**src/rtl/pc_unit_vec.sv**
```systemverilog
// pc_unit_vec: program counter with sequential/branch/JALR selection and vectored edge-triggered interrupts.
// Define IRQ_MASK_EN to add the irq_mask input (1 = line enabled).
module pc_unit_vec #(
    parameter int ADDRESS_WIDTH = 32,
    parameter int DATA_WIDTH = 32,
    parameter int NUM_IRQ = 4,
    parameter logic [ADDRESS_WIDTH-1:0] RESET_VECTOR = 32'h0000_0000,
    parameter logic [ADDRESS_WIDTH-1:0] IRQ_BASE = 32'h0000_0100,
    parameter int IRQ_STRIDE = 16,
    localparam int IW = NUM_IRQ > 1 ? $clog2(NUM_IRQ) : 1
) (
    input  logic                     clk,
    input  logic                     rst,
    input  logic                     stall,
    input  logic [1:0]               pc_src,
    input  logic [DATA_WIDTH-1:0]    imm_ext,
    input  logic [DATA_WIDTH-1:0]    jalr_target,
    input  logic                     mret,
    input  logic [NUM_IRQ-1:0]       irq,
`ifdef IRQ_MASK_EN
    input  logic [NUM_IRQ-1:0]       irq_mask,
`endif
    output logic [ADDRESS_WIDTH-1:0] pc_out,
    output logic [ADDRESS_WIDTH-1:0] pc_plus4,
    output logic [ADDRESS_WIDTH-1:0] epc_out,
    output logic                     irq_active,
    output logic [IW-1:0]            irq_id
);
    typedef enum logic {IDLE, ISR} state_t;
    state_t state_q, state_d;
    logic [ADDRESS_WIDTH-1:0] pc_q, pc_d, epc_q, epc_d, seq_next;
    logic [NUM_IRQ-1:0] irq_q, pend_q, pend_d, elig, clr;
    logic [IW-1:0] id_q, id_d, k;
    logic take;
    logic unused;
    assign unused = ^{imm_ext, jalr_target};
`ifdef IRQ_MASK_EN
    assign elig = pend_q & irq_mask;
`else
    assign elig = pend_q;
`endif
    assign pc_plus4 = pc_q + ADDRESS_WIDTH'(4);
    assign seq_next = pc_src == 2'b01 ? pc_q + ADDRESS_WIDTH'(imm_ext) :
                      pc_src == 2'b10 ? ADDRESS_WIDTH'(jalr_target) & ~ADDRESS_WIDTH'(1) : pc_plus4;
    // Descending scan so the lowest eligible index is the one left in k.
    always_comb begin
        take = 1'b0;
        k = '0;
        for (int i = NUM_IRQ - 1; i >= 0; i--) begin
            if (elig[i]) begin
                take = 1'b1;
                k = IW'(i);
            end
        end
    end
    always_comb begin
        state_d = state_q;
        pc_d = pc_q;
        epc_d = epc_q;
        id_d = id_q;
        clr = '0;
        if (!stall) begin
            if (state_q == ISR) begin
                pc_d = mret ? epc_q : seq_next;
                state_d = mret ? IDLE : ISR;
            end else if (take) begin
                epc_d = seq_next;
                pc_d = IRQ_BASE + ADDRESS_WIDTH'(IRQ_STRIDE) * ADDRESS_WIDTH'(k);
                id_d = k;
                clr = NUM_IRQ'(1) << k;
                state_d = ISR;
            end else begin
                pc_d = seq_next;
            end
        end
        pend_d = (pend_q & ~clr) | (irq & ~irq_q);
    end
    always_ff @(posedge clk) begin
        if (rst) begin
            state_q <= IDLE;
            pc_q <= RESET_VECTOR;
            epc_q <= '0;
            id_q <= '0;
            pend_q <= '0;
            irq_q <= '0;
        end else begin
            state_q <= state_d;
            pc_q <= pc_d;
            epc_q <= epc_d;
            id_q <= id_d;
            pend_q <= pend_d;
            irq_q <= irq;
        end
    end
    assign pc_out = pc_q;
    assign epc_out = epc_q;
    assign irq_active = state_q == ISR;
    assign irq_id = id_q;
endmodule

```
**config.mk**
```make
export PLATFORM = ihp-sg13g2
export DESIGN_NAME = pc_unit_vec
export DESIGN_NICKNAME = d
export VERILOG_FILES = /design/src/rtl/pc_unit_vec.sv
export SDC_FILE = /design/constraint.sdc
export NUM_CORES = 1
export LEC_CHECK = 0
export CAP_MARGIN = 20
export CORE_MARGIN = 18
export CORE_UTILIZATION = 40
export CTS_CLUSTER_DIAMETER = 200
export DETAILED_ROUTE_END_ITERATION = 16
export DONT_BUFFER_PORTS = 1
export SLEW_MARGIN = 0
export SYNTH_ARGS = -nofsm -noshare
export SYNTH_HDL_FRONTEND = slang
export SYNTH_SLANG_ARGS = --single-unit
```
**constraint.sdc**
```tcl
create_clock -name clk -period 2.6 [get_ports clk]
set_input_delay 0.13 -clock clk [delete_from_list [all_inputs] [get_ports clk]]
set_output_delay 0.13 -clock clk [all_outputs]
set_load 0.03 [all_outputs]
```
**ihp-sg13g2_excerpts/config.mk**
```make
# Excerpt of ihp-sg13g2/config.mk
# The design's config.mk overrides what is set with ?=.
export DONT_USE_CELLS += \
sg13g2_lgcp_1 \
sg13g2_sighold \
sg13g2_slgcp_1 \
sg13g2_dfrbp_2
export CORE_MARGIN ?= 17.5
export PLACE_DENSITY ?= 0.65
export MIN_ROUTING_LAYER    ?= Metal2
export MAX_ROUTING_LAYER    ?= Metal5
```
**ihp-sg13g2_excerpts/tech.lef**
```lef
# Excerpt of ihp-sg13g2/lef/sg13g2_tech.lef
LAYER Metal2
  TYPE ROUTING ;
  DIRECTION VERTICAL ;
  PITCH 0.48 ;
  WIDTH 0.20 ;
END Metal2
LAYER Metal3
  TYPE ROUTING ;
  DIRECTION HORIZONTAL ;
  PITCH 0.42 ;
  WIDTH 0.20 ;
END Metal3
LAYER Metal4
  TYPE ROUTING ;
  DIRECTION VERTICAL ;
  PITCH 0.48 ;
  WIDTH 0.20 ;
END Metal4
LAYER Metal5
  TYPE ROUTING ;
  DIRECTION HORIZONTAL ;
  PITCH 0.42 ;
  WIDTH 0.20 ;
END Metal5
# Excerpt of ihp-sg13g2/lef/sg13g2_stdcell.lef
SITE CoreSite
  CLASS CORE ;
  SIZE 0.48 BY 3.78 ;
END CoreSite
```
**ihp-sg13g2_excerpts/setRC.tcl**
```tcl
# Excerpt of ihp-sg13g2/setRC.tcl
# kohm/um and pF/um, for estimates until the routed wires are extracted.
set_layer_rc -layer Metal2 -resistance 2.53519E-03 -capacitance 1.69121E-04
set_layer_rc -layer Metal3 -resistance 1.54329E-03 -capacitance 1.82832E-04
set_layer_rc -layer Metal4 -resistance 6.31424E-04 -capacitance 1.66454E-04
set_layer_rc -layer Metal5 -resistance 6.84051E-04 -capacitance 8.57431E-05
set_wire_rc -signal -resistance 2.07259E-03 -capacitance 1.73072E-04
set_wire_rc -clock -resistance 2.48603E-03 -capacitance 1.44812E-04
```
**ihp-sg13g2_excerpts/cells.lib**
```liberty
/* An excerpt, not the whole library; the values are those that the flow read. Cells: for some kinds
   of gate, the type with the most total area after synthesis of run 1. It also covers part of the
   worst setup path after layout of run 1. Delay tables are given for some arcs of that path, cut to
   the rows and columns near its slews and loads. Of an arc's conditions, only those that set its
   delay on the path are kept. Other cells, attributes and tables are omitted. */
/* ihp-sg13g2/lib/sg13g2_stdcell_typ_1p20V_25C.lib */
library (sg13g2_stdcell_typ_1p20V_25C) {
  delay_model : table_lookup;
  capacitive_load_unit (1,pf);
  leakage_power_unit : "1pW";
  time_unit : "1ns";
  voltage_unit : "1V";
  nom_temperature : 25;
  nom_voltage : 1.2;
  operating_conditions (sg13g2_stdcell_typ_1p20V_25C) {
    process : 1;
    temperature : 25;
    voltage : 1.2;
  }
  lu_table_template (TIMING_DELAY_7x7ds1) {
    variable_1 : input_net_transition;
    variable_2 : total_output_net_capacitance;
  }
  cell (sg13g2_a21oi_1) {
    area : 9.072;
    cell_leakage_power : 114.477;
    pin (Y) {
      direction : "output";
      function : "!((A1*A2)+B1)";
      max_capacitance : 0.3;
    }
    pin (A1) {
      direction : "input";
      capacitance : 0.00301392;
    }
    pin (A2) {
      direction : "input";
      capacitance : 0.00304949;
    }
    pin (B1) {
      direction : "input";
      capacitance : 0.00287829;
    }
  }
  cell (sg13g2_a221oi_1) {
    area : 14.5152;
    pin (Y) {
      direction : "output";
      function : "!((A1*A2)+(B1*B2)+C1)";
      max_capacitance : 0.3;
      timing () {
        related_pin : "A2";
        timing_sense : negative_unate;
        timing_type : combinational;
        when : "(A1 * !B1 * !B2 * !C1)";
        cell_fall (TIMING_DELAY_7x7ds1) {
          index_1 ("0.174, 0.3294");
          index_2 ("0.001, 0.0234");
          values ( \
            "0.112074, 0.226075", \
            "0.147756, 0.282244" \
          );
        }
      }
    }
    pin (A1) {
      direction : "input";
      capacitance : 0.00296655;
    }
    pin (A2) {
      direction : "input";
      capacitance : 0.00300247;
    }
    pin (B1) {
      direction : "input";
      capacitance : 0.00292453;
    }
    pin (B2) {
      direction : "input";
      capacitance : 0.00302059;
    }
    pin (C1) {
      direction : "input";
      capacitance : 0.0028559;
    }
  }
  cell (sg13g2_dfrbpq_1) {
    area : 48.9888;
    cell_leakage_power : 510.516;
    pin (Q) {
      direction : "output";
      function : "IQ";
      max_capacitance : 0.3;
    }
    pin (CLK) {
      direction : "input";
      capacitance : 0.00276968;
    }
    pin (D) {
      direction : "input";
      capacitance : 0.00141962;
    }
    pin (RESET_B) {
      direction : "input";
      capacitance : 0.00508666;
    }
    ff (IQ,IQN) {
      clear : "RESET_B'";
      clocked_on : "CLK";
      next_state : "D";
    }
  }
  cell (sg13g2_nand4_1) {
    area : 10.8864;
    pin (Y) {
      direction : "output";
      function : "!(A*B*C*D)";
      max_capacitance : 0.3;
      timing () {
        related_pin : "B";
        timing_sense : negative_unate;
        timing_type : combinational;
        cell_fall (TIMING_DELAY_7x7ds1) {
          index_1 ("0.0186, 0.0966");
          index_2 ("0.001, 0.0234");
          values ( \
            "0.0712232, 0.249198", \
            "0.0971045, 0.281225" \
          );
        }
      }
    }
    pin (A) {
      direction : "input";
      capacitance : 0.00287103;
    }
    pin (B) {
      direction : "input";
      capacitance : 0.00301034;
    }
    pin (C) {
      direction : "input";
      capacitance : 0.00302907;
    }
    pin (D) {
      direction : "input";
      capacitance : 0.00299934;
    }
  }
  cell (sg13g2_o21ai_1) {
    area : 9.072;
    cell_leakage_power : 126.64;
    pin (Y) {
      direction : "output";
      function : "!((A1+A2)*B1)";
      max_capacitance : 0.3;
      timing () {
        related_pin : "A2";
        timing_sense : negative_unate;
        timing_type : combinational;
        cell_fall (TIMING_DELAY_7x7ds1) {
          index_1 ("0.0966, 0.174, 0.3294");
          index_2 ("0.001, 0.0234");
          values ( \
            "0.0625656, 0.168741", \
            "0.0752713, 0.197652", \
            "0.0903018, 0.244209" \
          );
        }
      }
    }
    pin (A1) {
      direction : "input";
      capacitance : 0.00337155;
    }
    pin (A2) {
      direction : "input";
      capacitance : 0.0033406;
    }
    pin (B1) {
      direction : "input";
      capacitance : 0.00320963;
    }
  }
  cell (sg13g2_or3_1) {
    area : 12.7008;
    pin (X) {
      direction : "output";
      function : "(A+B+C)";
      max_capacitance : 0.3;
      timing () {
        related_pin : "A";
        timing_sense : positive_unate;
        timing_type : combinational;
        cell_fall (TIMING_DELAY_7x7ds1) {
          index_1 ("0.0186, 0.0966, 0.174, 0.3294");
          index_2 ("0.001, 0.0234, 0.039");
          values ( \
            "0.132965, 0.207909, 0.245782", \
            "0.159973, 0.235072, 0.273302", \
            "0.178827, 0.255109, 0.293378", \
            "0.206622, 0.286128, 0.324857" \
          );
        }
      }
    }
    pin (A) {
      direction : "input";
      capacitance : 0.00259423;
    }
    pin (B) {
      direction : "input";
      capacitance : 0.00252763;
    }
    pin (C) {
      direction : "input";
      capacitance : 0.00240308;
    }
  }
  cell (sg13g2_xnor2_1) {
    area : 14.5152;
    cell_leakage_power : 194.767;
    pin (Y) {
      direction : "output";
      function : "!(A^B)";
      max_capacitance : 0.3;
    }
    pin (A) {
      direction : "input";
      capacitance : 0.00562179;
    }
    pin (B) {
      direction : "input";
      capacitance : 0.00508831;
    }
  }
}
```
# Use of the excerpt's cells after synthesis of run 1
[synth_cells_by_type]
columns = ["cell_type", "n", "area_um2"]
rows = [
  ["dfrbpq_1", 75, 3674.2],
  ["o21ai_1", 118, 1070.5],
  ["a21oi_1", 84, 762.0],
  ["xnor2_1", 50, 725.8],
  ["a221oi_1", 26, 377.4],
  ["nand4_1", 10, 108.9],
  ["or3_1", 8, 101.6],
  ["other types (31)", 590, 5636.4],
  ["all cells", 961, 12456.7],
]

# Cell delays on the worst setup path of the routed design of run 1
# Extracted parasitics: loads include the wires, and delays are computed at the effective capacitance, not at the whole load.
[layout_path_start]
kind = "register to register"
launch_clk_at_ns = 0.2957
[layout_path_arcs]
columns = ["cell_type", "pins", "edges", "wire_delay_in_ns", "in_slew_ns", "load_pF", "cell_delay_ns", "out_arrival_ns"]
rows = [
  ["dfrbpq_1", "CLK -> Q", "rise -> fall", 0.0000, 0.0283, 0.0293, 0.2265, 0.5221],
  ["and2_2", "A -> X", "fall -> fall", 0.0006, 0.0953, 0.0078, 0.1168, 0.6396],
  ["a221oi_1", "B2 -> Y", "fall -> rise", 0.0000, 0.0290, 0.0101, 0.1926, 0.8322],
  ["o21ai_1", "A2 -> Y", "rise -> fall", 0.0002, 0.1878, 0.0119, 0.1374, 0.9698],
  ["a221oi_1", "A2 -> Y", "fall -> rise", 0.0001, 0.1004, 0.0190, 0.3115, 1.2814],
  ["a221oi_1", "A2 -> Y", "rise -> fall", 0.0004, 0.2934, 0.0098, 0.1907, 1.4725],
  ["or3_1", "A -> X", "fall -> fall", 0.0001, 0.1323, 0.0138, 0.2119, 1.6844],
  ["a221oi_1", "B1 -> Y", "fall -> rise", 0.0001, 0.0668, 0.0269, 0.3455, 2.0300],
  ["or4_1", "B -> X", "rise -> rise", 0.0007, 0.3878, 0.0055, 0.2033, 2.2341],
  ["nand4_1", "B -> Y", "rise -> fall", 0.0000, 0.0437, 0.0086, 0.1409, 2.3750],
  ["o21ai_1", "A2 -> Y", "fall -> rise", 0.0001, 0.1285, 0.0037, 0.1170, 2.4921],
  ["and2_1", "B -> X", "rise -> rise", 0.0000, 0.0879, 0.0027, 0.1035, 2.5956],
]
[layout_capture]
t_arrival_ns = 2.5957
required_ns = 2.7792
slack_ns = 0.1835

==> impl_metrics.tcl, run 1 <==
set metrics [dict create \
    antenna_found_initial 0 \
    seq_area_frac_synth 0.295 \
    dpl_cell_area_um2 12700 \
    ant_nets 0 \
    rsz0062_at_grt "false" \
    first_pass_iters 7 \
    worstMarginPinSlew_ns 0.575 \
    fin_crit_ns 2.42 \
    synth_area_um2 12500 \
    ff2ff_path_depth 11 \
    gp_congestion 0.536 \
    fin_skew_ns 0.00667 \
    drt-initial-drc-count 413 \
    ctsHtreeMaxLevel 4 \
    ys_warn_count 1 \
    numPortBuffers 0 \
    num_rows 46 \
    gr-usage-metal2 0.226 \
    total_leakage_power_nw 1120 \
    worstPathRequired_ns 2.78 \
    hpwl_um 26800 \
    die_area_um2 45100 \
    path_max_fanout 6 \
    finalSetupViolCount 0 \
    nets 1141 \
    multiInputGateArea_um2 7600 \
    worstSetupEndpointType "flip-flop" \
    hold_depth 2 \
    fin_total_pwr_w 0.00377 \
    seq_area_um2 3670 \
    die_h_um 212 \
    viasPerCell 6.44 \
    hp-start "stall" \
    slew_headroom 0.771 \
    grt-busiest-layer "Metal2" \
    wl_metal3_um 16100 \
    slew_violations 0 \
    hold_viol 0 \
    grt_pass1_vias 6689 \
    detail_route.wl_per_cell_um 31.4 \
    slowest_stage "a221oi_1" \
    netlist_instances 961 \
    initial_utilization 0.407 \
    tapCellCount 0 \
    crit_family "compound AO/OA/AOI/OAI gates" \
    coreArea_um2 30600 \
    fin_cells 1070 \
    avgSynthCellArea_um2 13.0 \
    regToRegSetupSlack_ns 0.18 \
    drc 0 \
    cts_root_buffer "buf_8" \
    vias 6895 \
    cp_num_cells 11 \
    drive_gt1_frac 0.0271 \
    overflow 0 \
    min_period_over_period 0.929 \
    drv_fanout 1 \
    r2r_end "epc_out[20]$_SDFFE_PP0P_" \
    numCtsBuffers 17 \
    grt_pass1_wl_um 48500 \
    clock_latency_ns 0.30 \
    io_pins 173 \
    postRouteWirelength_um 33600 \
    dp.cells 1032 \
    start_kind "flip-flop" \
    r2r-start "pc_out[5]$_SDFFE_PP0N_" \
    fin_area_um2 13600 \
    metal2Wirelength_um 16000 \
    max_stage_delay_ns 0.35 \
    worst_path_most_repeated_cell "a221oi_1" \
    cp-startpoint "pc_out[5]$_SDFFE_PP0N_" \
    grt_max_degree 59 \
    fin_ws_ns 0.184 \
    metal4WireLength_um 1490 \
    cp_cell_sequence "and2_2 -> a221oi_1 -> o21ai_1 -> a221oi_1 -> a221oi_1 -> or3_1 -> a221oi_1 -> or4_1 -> nand4_1 -> o21ai_1 -> and2_1" \
    cap_violations 0 \
    post-place-ws_ns 0.253 \
    cts_tree "done" \
    min_to "pc_out[1]$_SDFFE_PP0N_" \
    finalSetupTns_ns 0 \
    hp-class "in2reg" \
    die_x_um 212 \
    grtUsagemetal3 0.164 \
    power.density_nw_per_um2 276 \
    clk_path_buf_depth 2 \
    synthFlopType "dfrbpq_1" \
    clk_pin_slew_ns 0.03 \
    outcome "finished with violations" \
    ys_types 38 \
    cp.arrival_ns 2.60 \
    track_usage 0.0964 \
    worstSetupPathType "reg2reg" \
    cts_sinks 75 \
    nFillCells 1915 \
    diodes 0 \
    area_delta_synth_final_pct 9.57 \
    violations "fanout limit" \
    critPathBufInv 0 \
    vdd_drop_max_mv 4.69 \
    yosys_register_bits 75 \
    use_metal4 0.00186 \
    fmax_ghz 0.414 \
]
[cell type report]
class / count / area share
flip-flops and latches: 75 / 0.269
clock buffers: 17 / 0.0549
inverters: 33 / 0.0137
clock inverters: 5 / 0.00199
tie cells: 75 / 0.0399
multi-input cells: 757 / 0.557
repair buffers: 108 / 0.0637
[state kept, by name, indices dropped and copies added, names as in the netlist]
| name | count |
|---|---|
| irq_q | 4 |
| pc_out | 32 |
| irq_id | 2 |
| irq_active | 1 |
| elig | 4 |
| epc_out | 32 |
[power by group]
group	internal, W	switching, W
registers	0.00168	0.000126
clock network	0.000925	0.000401
logic	0.000232	0.000411
[repair_timing]
action | 4_1_cts | 5_1_grt
setup buffers | 0 | 0
endpoints found under the hold margin | 38 | 1
hold buffers | 8 | 1
gates resized for setup | 0 | 0
[worst max path at each step]
| stage | slack [ns] | end |
|---|---|---|
| after detailed placement | 0.25 | epc_out[20]$_SDFFE_PP0P_ |
| final | 0.18 | epc_out[20]$_SDFFE_PP0P_ |
| after global routing | 0.05 | pc_out[26]$_SDFFE_PP0N_ |
| after global placement | 0.30 | pc_out[26]$_SDFFE_PP0N_ |
| after floorplan | 0.22 | pc_out[29]$_SDFFE_PP0N_ |
| after CTS | 0.23 | pc_out[26]$_SDFFE_PP0N_ |
[metrics by stage]
| stage | hold WS (ns) | utilization |
|---|---|---|
| floorplan | 0.220 | - |
| global placement | 0.209 | 0.414 |
| detailed placement | 0.210 | 0.414 |
| CTS | 0.00410 | 0.443 |
| global route | 0.00989 | 0.446 |
| finish | 0.00657 | 0.446 |
[worst register-to-register path, stage delays in order (launching register included)]
cell and delay (ns):
dfrbpq_1 0.23, and2_2 0.12, a221oi_1 0.19, o21ai_1 0.14, a221oi_1 0.31, a221oi_1 0.19, or3_1 0.21, a221oi_1 0.35
or4_1 0.20, nand4_1 0.14, o21ai_1 0.12, and2_1 0.10
[per-layer routing]
layer	part of all wire	up-vias
Metal2	0.48	3192
Metal3	0.48	206
Metal5	0	-
Metal1	-	3497
Metal4	0.044	0
[Yosys cell counts, drive strengths merged, types with 9 or more instances]
| library cell | instances | share of area |
|---|---|---|
| o21ai | 118 | 0.086 |
| xor2 | 30 | 0.035 |
| mux2 | 23 | 0.034 |
| a221oi | 26 | 0.030 |
| buf | 95 | 0.080 |
| a21o | 17 | 0.017 |
| nor2 | 98 | 0.058 |
| nand2 | 92 | 0.054 |
| and4 | 9 | 0.010 |
| nor3 | 29 | 0.021 |
| dfrbpq | 75 | 0.29 |
| nor2b | 22 | 0.016 |
| a21oi | 84 | 0.061 |
| a22oi | 26 | 0.023 |
| inv | 33 | 0.015 |
| nand4 | 10 | 0.0087 |
| and2 | 39 | 0.029 |
| nor4 | 11 | 0.010 |
| nand3 | 20 | 0.015 |
| xnor2 | 50 | 0.058 |
| nand2b | 26 | 0.019 |
| or2 | 10 | 0.0076 |
[layout by cell type (no fill, tap or decap), types with 20 or more instances in the layout]
cell and instances:
nand2b_1 26, a21oi_1 84, xor2_1 30, a22oi_1 26, mux2_1 23, o21ai_1 118
nor2_1 95, xnor2_1 50, inv_1 36, a221oi_1 26, buf_1 97, and2_1 38
tiehi 75, dfrbpq_1 75, nor2b_1 22, nand3_1 20, nand2_1 91, nor3_1 29
[kinds of logic after synthesis]
family	count (synthesis)	share of synthesized area
flip-flops	75	0.295
XOR/XNOR	80	0.0932
multiplexers	23	0.0335
other	1	0.000583
AND/OR/NAND/NOR	383	0.266
AO/OA/AOI/OAI	271	0.217
buffers and inverters	128	0.0945
(Power assumes the default switching activity.)
==> run 2: changes to the inputs <==
--- a/config.mk
+++ b/config.mk
@@ -11,6 +11,7 @@
 export CTS_CLUSTER_DIAMETER = 200
 export DETAILED_ROUTE_END_ITERATION = 16
 export DONT_BUFFER_PORTS = 1
+export SETUP_SLACK_MARGIN = 0.5
 export SLEW_MARGIN = 0
 export SYNTH_ARGS = -nofsm -noshare
 export SYNTH_HDL_FRONTEND = slang
==> run 2 against run 1 <==
Against the previous run: the flow still finishes with violations (fanout limit); setup slack improved by 0.26 ns; global-route usage increased by 0.26 points; combinational power increased by 12%; total power increased by 3.9%; non-clock buffer count increased by 68; die area unchanged; worst hold slack improved by 0.0077 ns; sequential cell count unchanged; critical path depth increased by 3; final cell count increased by 7.3%; critical path type unchanged; critical endpoint unchanged.
==> impl_metrics.tcl, run 2 (synthesis results as in run 1) <==
set metrics [dict create \
    cp_cell_sequence "xor2_1 -> nand3_1 -> nor4_2 -> a221oi_1 -> buf_2 -> a221oi_1 -> or3_1 -> a221oi_1 -> buf_2 -> buf_1 -> nand4_1 -> nand4_1 -> o21ai_1 -> and2_1" \
    grt_max_degree 59 \
    cts_sinks 75 \
    numPortBuffers 0 \
    grt_pass1_wl_um 49900 \
    num_rows 46 \
    initial_utilization 0.407 \
    die_h_um 212 \
    cts_root_buffer "buf_8" \
    detail_route.wl_per_cell_um 30.1 \
    slew_headroom 0.825 \
    drt-initial-drc-count 427 \
    antenna_found_initial 0 \
    tapCellCount 0 \
    finalSetupViolCount 0 \
    track_usage 0.0990 \
    nFillCells 1921 \
    first_pass_iters 5 \
    vdd_drop_max_mv 4.98 \
    drv_fanout 1 \
    outcome "finished with violations" \
    worstMarginPinSlew_ns 0.440 \
    cts_tree "done" \
    violations "fanout limit" \
    regToRegSetupSlack_ns 0.45 \
    diodes 0 \
    drc 0 \
    layout_common_cells "buf_1 (127), o21ai_1 (118), nor2_1 (93)" \
    rsz0062_at_grt "true" \
    max_stage_delay_ns 0.30 \
    worstSetupPathType "reg2reg" \
    nets 1209 \
    min_period_over_period 0.828 \
    hp-class "in2reg" \
    path_max_fanout 8 \
    cap_violations 0 \
    ctsHtreeMaxLevel 4 \
    start_kind "flip-flop" \
    fmax_ghz 0.465 \
    hold_viol 0 \
    worst_path_most_repeated_cell "a221oi_1" \
    crit_end "epc_out[20]$_SDFFE_PP0P_" \
    finalSetupTns_ns 0 \
    drive_gt1_frac 0.0801 \
    clk_path_buf_depth 2 \
    postRouteWirelength_um 34500 \
    ff2ff_path_depth 14 \
    grt_pass1_vias 6918 \
    cp.arrival_ns 2.33 \
    die_area_um2 45100 \
    fin_skew_ns 0.00432 \
    io_pins 173 \
    total_leakage_power_nw 1060 \
    area_delta_synth_final_pct 17.8 \
    gp_congestion 0.532 \
    worstSetupEndpointType "flip-flop" \
    worstPathRequired_ns 2.78 \
    viasPerCell 6.34 \
    slowest_stage "dfrbpq_2" \
    cp-startpoint "pc_out[5]$_SDFFE_PP0N_" \
    r2r_end "epc_out[20]$_SDFFE_PP0P_" \
    clk_pin_slew_ns 0.03 \
    clock_latency_ns 0.30 \
    final_common_cell "buf_1" \
    coreArea_um2 30600 \
    r2r-start "pc_out[5]$_SDFFE_PP0N_" \
    power.density_nw_per_um2 267 \
    slew_violations 0 \
    fin_total_pwr_w 0.00392 \
    vias 7277 \
    overflow 0 \
    die_x_um 212 \
    numCtsBuffers 17 \
    ant_nets 0 \
    hpwl_um 26400 \
    fin_crit_ns 2.15 \
]
-- run 2: routing by layer --
layer,vias up,wire length [um],GRT usage
Metal1,3649,-,-
Metal2,3382,17200,0.238
Metal3,244,15900,0.164
Metal4,2,1440,0.00147
Metal5,-,9,0
-- run 2: stage by stage --
step | cell area [um^2] | std cells | setup slack, ns | utilization | hold WS, ns
floorplan | 13100 | 1035 | 0.423 | - | 0.220
global placement | 12600 | 1026 | 0.306 | 0.413 | 0.207
detailed placement | 12600 | 1026 | 0.224 | 0.413 | 0.204
CTS | 14200 | 1112 | 0.487 | 0.463 | 0.00000755
global route | 14700 | 1148 | 0.260 | 0.479 | 0.0103
finish | 14700 | 1148 | 0.447 | 0.479 | 0.0143
-- run 2: report_power, final --
group | switching (W) | total (W) | internal (W)
Clock | 0.000426 | 0.00140 | 0.000969
Sequential | 0.000128 | 0.00181 | 0.00168
Combinational | 0.000428 | 0.000717 | 0.000289
Total | 0.000982 | 0.00392 | 0.00294
-- run 2: worst min-delay path by stage --
stage / end / startpoint / depth (start not counted) / slack [ns]
2_1_floorplan: irq_q[0]$_SDFF_PP0_ / irq[0] / 1 / 0.22
3_3_place_gp: irq_q[0]$_SDFF_PP0_ / rst / 1 / 0.21
3_5_place_dp: irq_q[0]$_SDFF_PP0_ / rst / 1 / 0.20
4_1_cts: pc_out[5]$_SDFFE_PP0N_ / stall / 3 / 0.000008
5_1_grt: pc_out[5]$_SDFFE_PP0N_ / stall / 3 / 0.01
6_report: epc_out[12]$_SDFFE_PP0P_ / pc_src[0] / 2 / 0.01
-- run 2: cell type report --
| type | count | area, um^2 | share of cell area |
|---|---|---|---|
| Clock buffer | 27 | 822 | 0.0560 |
| Clock inverter | 5 | 27.2 | 0.00185 |
| Inverter | 33 | 189 | 0.0129 |
| Multi-Input combinational cell | 757 | 7740 | 0.527 |
| Sequential cell | 75 | 3690 | 0.251 |
| Tie cell | 75 | 544 | 0.0371 |
| Timing Repair Buffer | 176 | 1670 | 0.114 |
-- run 2: critical path, delay by kind of cell, from the launching register on --
family                    cells  cell delay (ns)
AOI/OAI and AO/OA             4             0.48
xor gates and xnor gates      1             0.17
buffers and inverters         3             0.33
DFF                           1             0.30
and+or+nand+nor               6             0.73
-- run 2: what timing repair did --
| action | in CTS | in global routing |
|---|---|---|
| setup endpoints to repair | 29 | 54 |
| gates resized for setup | 11 | 47 |
| hold buffers | 29 | 0 |
| pin swaps | 27 | 55 |
| hold endpoints to repair | 38 | 0 |
| setup buffers | 25 | 35 |
==> run 3: changes to the inputs <==
==> constraint.sdc (replaced) <==
create_clock -name clk -period 2.3 [get_ports clk]
set_input_delay 0.115 -clock clk [delete_from_list [all_inputs] [get_ports clk]]
set_output_delay 0.115 -clock clk [all_outputs]
set_load 0.03 [all_outputs]
==> run 3 against run 2 <==
Against the previous run: the run ends with hold timing, fanout limit unresolved; die area unchanged; non-clock buffer count grew 28; fmax rose by 1.7%; via count rose by 0.29%; sequential power rose by 13%; combinational power is 16% higher; count of clock-buffer cells in the layout is the same; routed wire length is essentially flat; core utilization grew 1.1 points; setup slack lost 0.26 ns; final cell count grew 2.4%; clock skew rose by 0.0034 ns; critical endpoint is now pc_out[21]$_SDFFE_PP0N_; largest cell class unchanged.
==> impl_metrics.tcl, run 3 (synthesis results as in run 1) <==
set metrics [dict create \
    grt_pass1_wl_um 50600 \
    fmax_ghz 0.473 \
    drc 0 \
    crit_family "compound AO/OA/AOI/OAI gates" \
    slew_headroom 0.808 \
    drive_gt1_frac 0.124 \
    clk_pin_slew_ns 0.03 \
    critPathBufInv 3 \
    numPortBuffers 0 \
    total_leakage_power_nw 1040 \
    antenna_found_initial 0 \
    numCtsBuffers 17 \
    cp.arrival_ns 2.30 \
    cts_sinks 75 \
    die_h_um 212 \
    hp-class "in2reg" \
    start_kind "flip-flop" \
    slowest_stage "a221oi_1" \
    power.density_nw_per_um2 296 \
    first_pass_iters 5 \
    hpwl_um 26400 \
    gp_congestion 0.545 \
    layout_common_cells "buf_1 (144), o21ai_1 (118), nor2_1 (87)" \
    whs_ns -0.120 \
    initial_utilization 0.407 \
    worst_path_most_repeated_cell "a221oi_1" \
    drt-initial-drc-count 420 \
    fin_crit_ns 2.12 \
    tapCellCount 0 \
    clock_latency_ns 0.30 \
    hold_viol 22 \
    cts_tree "done" \
    vdd_drop_max_mv 5.50 \
    worstSetupEndpointType "flip-flop" \
    path_max_fanout 4 \
    worstMarginPinSlew_ns 0.481 \
    fin_total_pwr_w 0.00444 \
    coreArea_um2 30600 \
    max_stage_delay_ns 0.23 \
    viasPerCell 6.21 \
    vias 7298 \
    grt_pass1_vias 7134 \
    fin_skew_ns 0.00769 \
    area_delta_synth_final_pct 20.5 \
    io_pins 173 \
    cts_root_buffer "buf_8" \
    postRouteWirelength_um 34500 \
    overflow 0 \
    final_common_cell "buf_1" \
    clk_path_buf_depth 2 \
    die_area_um2 45100 \
    finalSetupTns_ns 0 \
    cap_violations 0 \
    violations "hold timing, fanout limit" \
    die_x_um 212 \
    ctsHtreeMaxLevel 4 \
    slew_violations 0 \
    outcome "finished with violations" \
    nets 1237 \
    min_period_over_period 0.920 \
    ant_nets 0 \
    cp_cell_sequence "a22oi_1 -> buf_1 -> nor4_2 -> or2_2 -> a221oi_1 -> buf_2 -> a221oi_1 -> or3_1 -> a221oi_1 -> buf_2 -> and4_1 -> a221oi_1 -> a21oi_1 -> a21o_1" \
    worstPathRequired_ns 2.48 \
    finalSetupViolCount 0 \
    rsz0062_at_grt "true" \
    grt_max_degree 59 \
    worstSetupPathType "reg2reg" \
    drv_fanout 1 \
    detail_route.wl_per_cell_um 29.3 \
    track_usage 0.0989 \
    diodes 0 \
    num_rows 46 \
]
-- run 3: cell types whose count changed in the layout (fill, tap and decap cells not counted), sizes merged --
cell	before	now
dlygate4sd3	27	17
dlygate4sd2	2	0
buf	174	214
-- run 3: stage by stage --
| step | util | cells | instance area [um^2] | worst slack, ns |
|---|---|---|---|---|
| 2_1_floorplan | - | 1035 | 13100 | 0.124 |
| 3_3_place_gp | 0.418 | 1047 | 12800 | 0.152 |
| 3_5_place_dp | 0.418 | 1047 | 12800 | 0.120 |
| 4_1_cts | 0.473 | 1147 | 14500 | 0.236 |
| 5_1_grt | 0.490 | 1176 | 15000 | 0.0409 |
| 6_report | 0.490 | 1176 | 15000 | 0.184 |
-- run 3: metal layers --
metal,wire length [um],up-vias,global-route usage
Metal1,-,3695,-
Metal2,17800,3435,0.241
Metal3,15700,165,0.162
Metal4,940,3,0.000491
Metal5,16,-,0
-- run 3: repair_timing --
| action | 4_1_cts | 5_1_grt |
|---|---|---|
| hold buffers | 16 | 1 |
| endpoints found under the hold margin | 39 | 22 |
| setup endpoints to repair | 69 | 78 |
| setup buffers | 52 | 27 |
| pin swaps | 57 | 57 |
| resized for setup | 45 | 62 |
-- run 3: layout make-up --
class                           count  area [um^2]
Multi-Input combinational cell    757         7870
Fill cell                        1920        15600
Clock inverter                      5         27.2
Inverter                           33          194
Clock buffer                       27          822
Timing Repair Buffer              204         1850
Sequential cell                    75         3690
Tie cell                           75          544
-- run 3: report_power, final --
part	internal, W	switching [W]
clock	0.00110	0.000478
combinational	0.000331	0.000498
sequential	0.00190	0.000140
-- run 3: final timing paths --
check                                             from                       to  slack (ns)  cells past startpoint
worst min register to register  pc_out[7]$_SDFFE_PP0N_   pc_out[7]$_SDFFE_PP0N_        0.37                      1
worst max-delay path            pc_out[1]$_SDFFE_PP0N_  pc_out[21]$_SDFFE_PP0N_        0.18                     14
worst min-delay path                               rst  epc_out[9]$_SDFFE_PP0P_       -0.12                      1
worst max register to register  pc_out[1]$_SDFFE_PP0N_  pc_out[21]$_SDFFE_PP0N_        0.18                     14
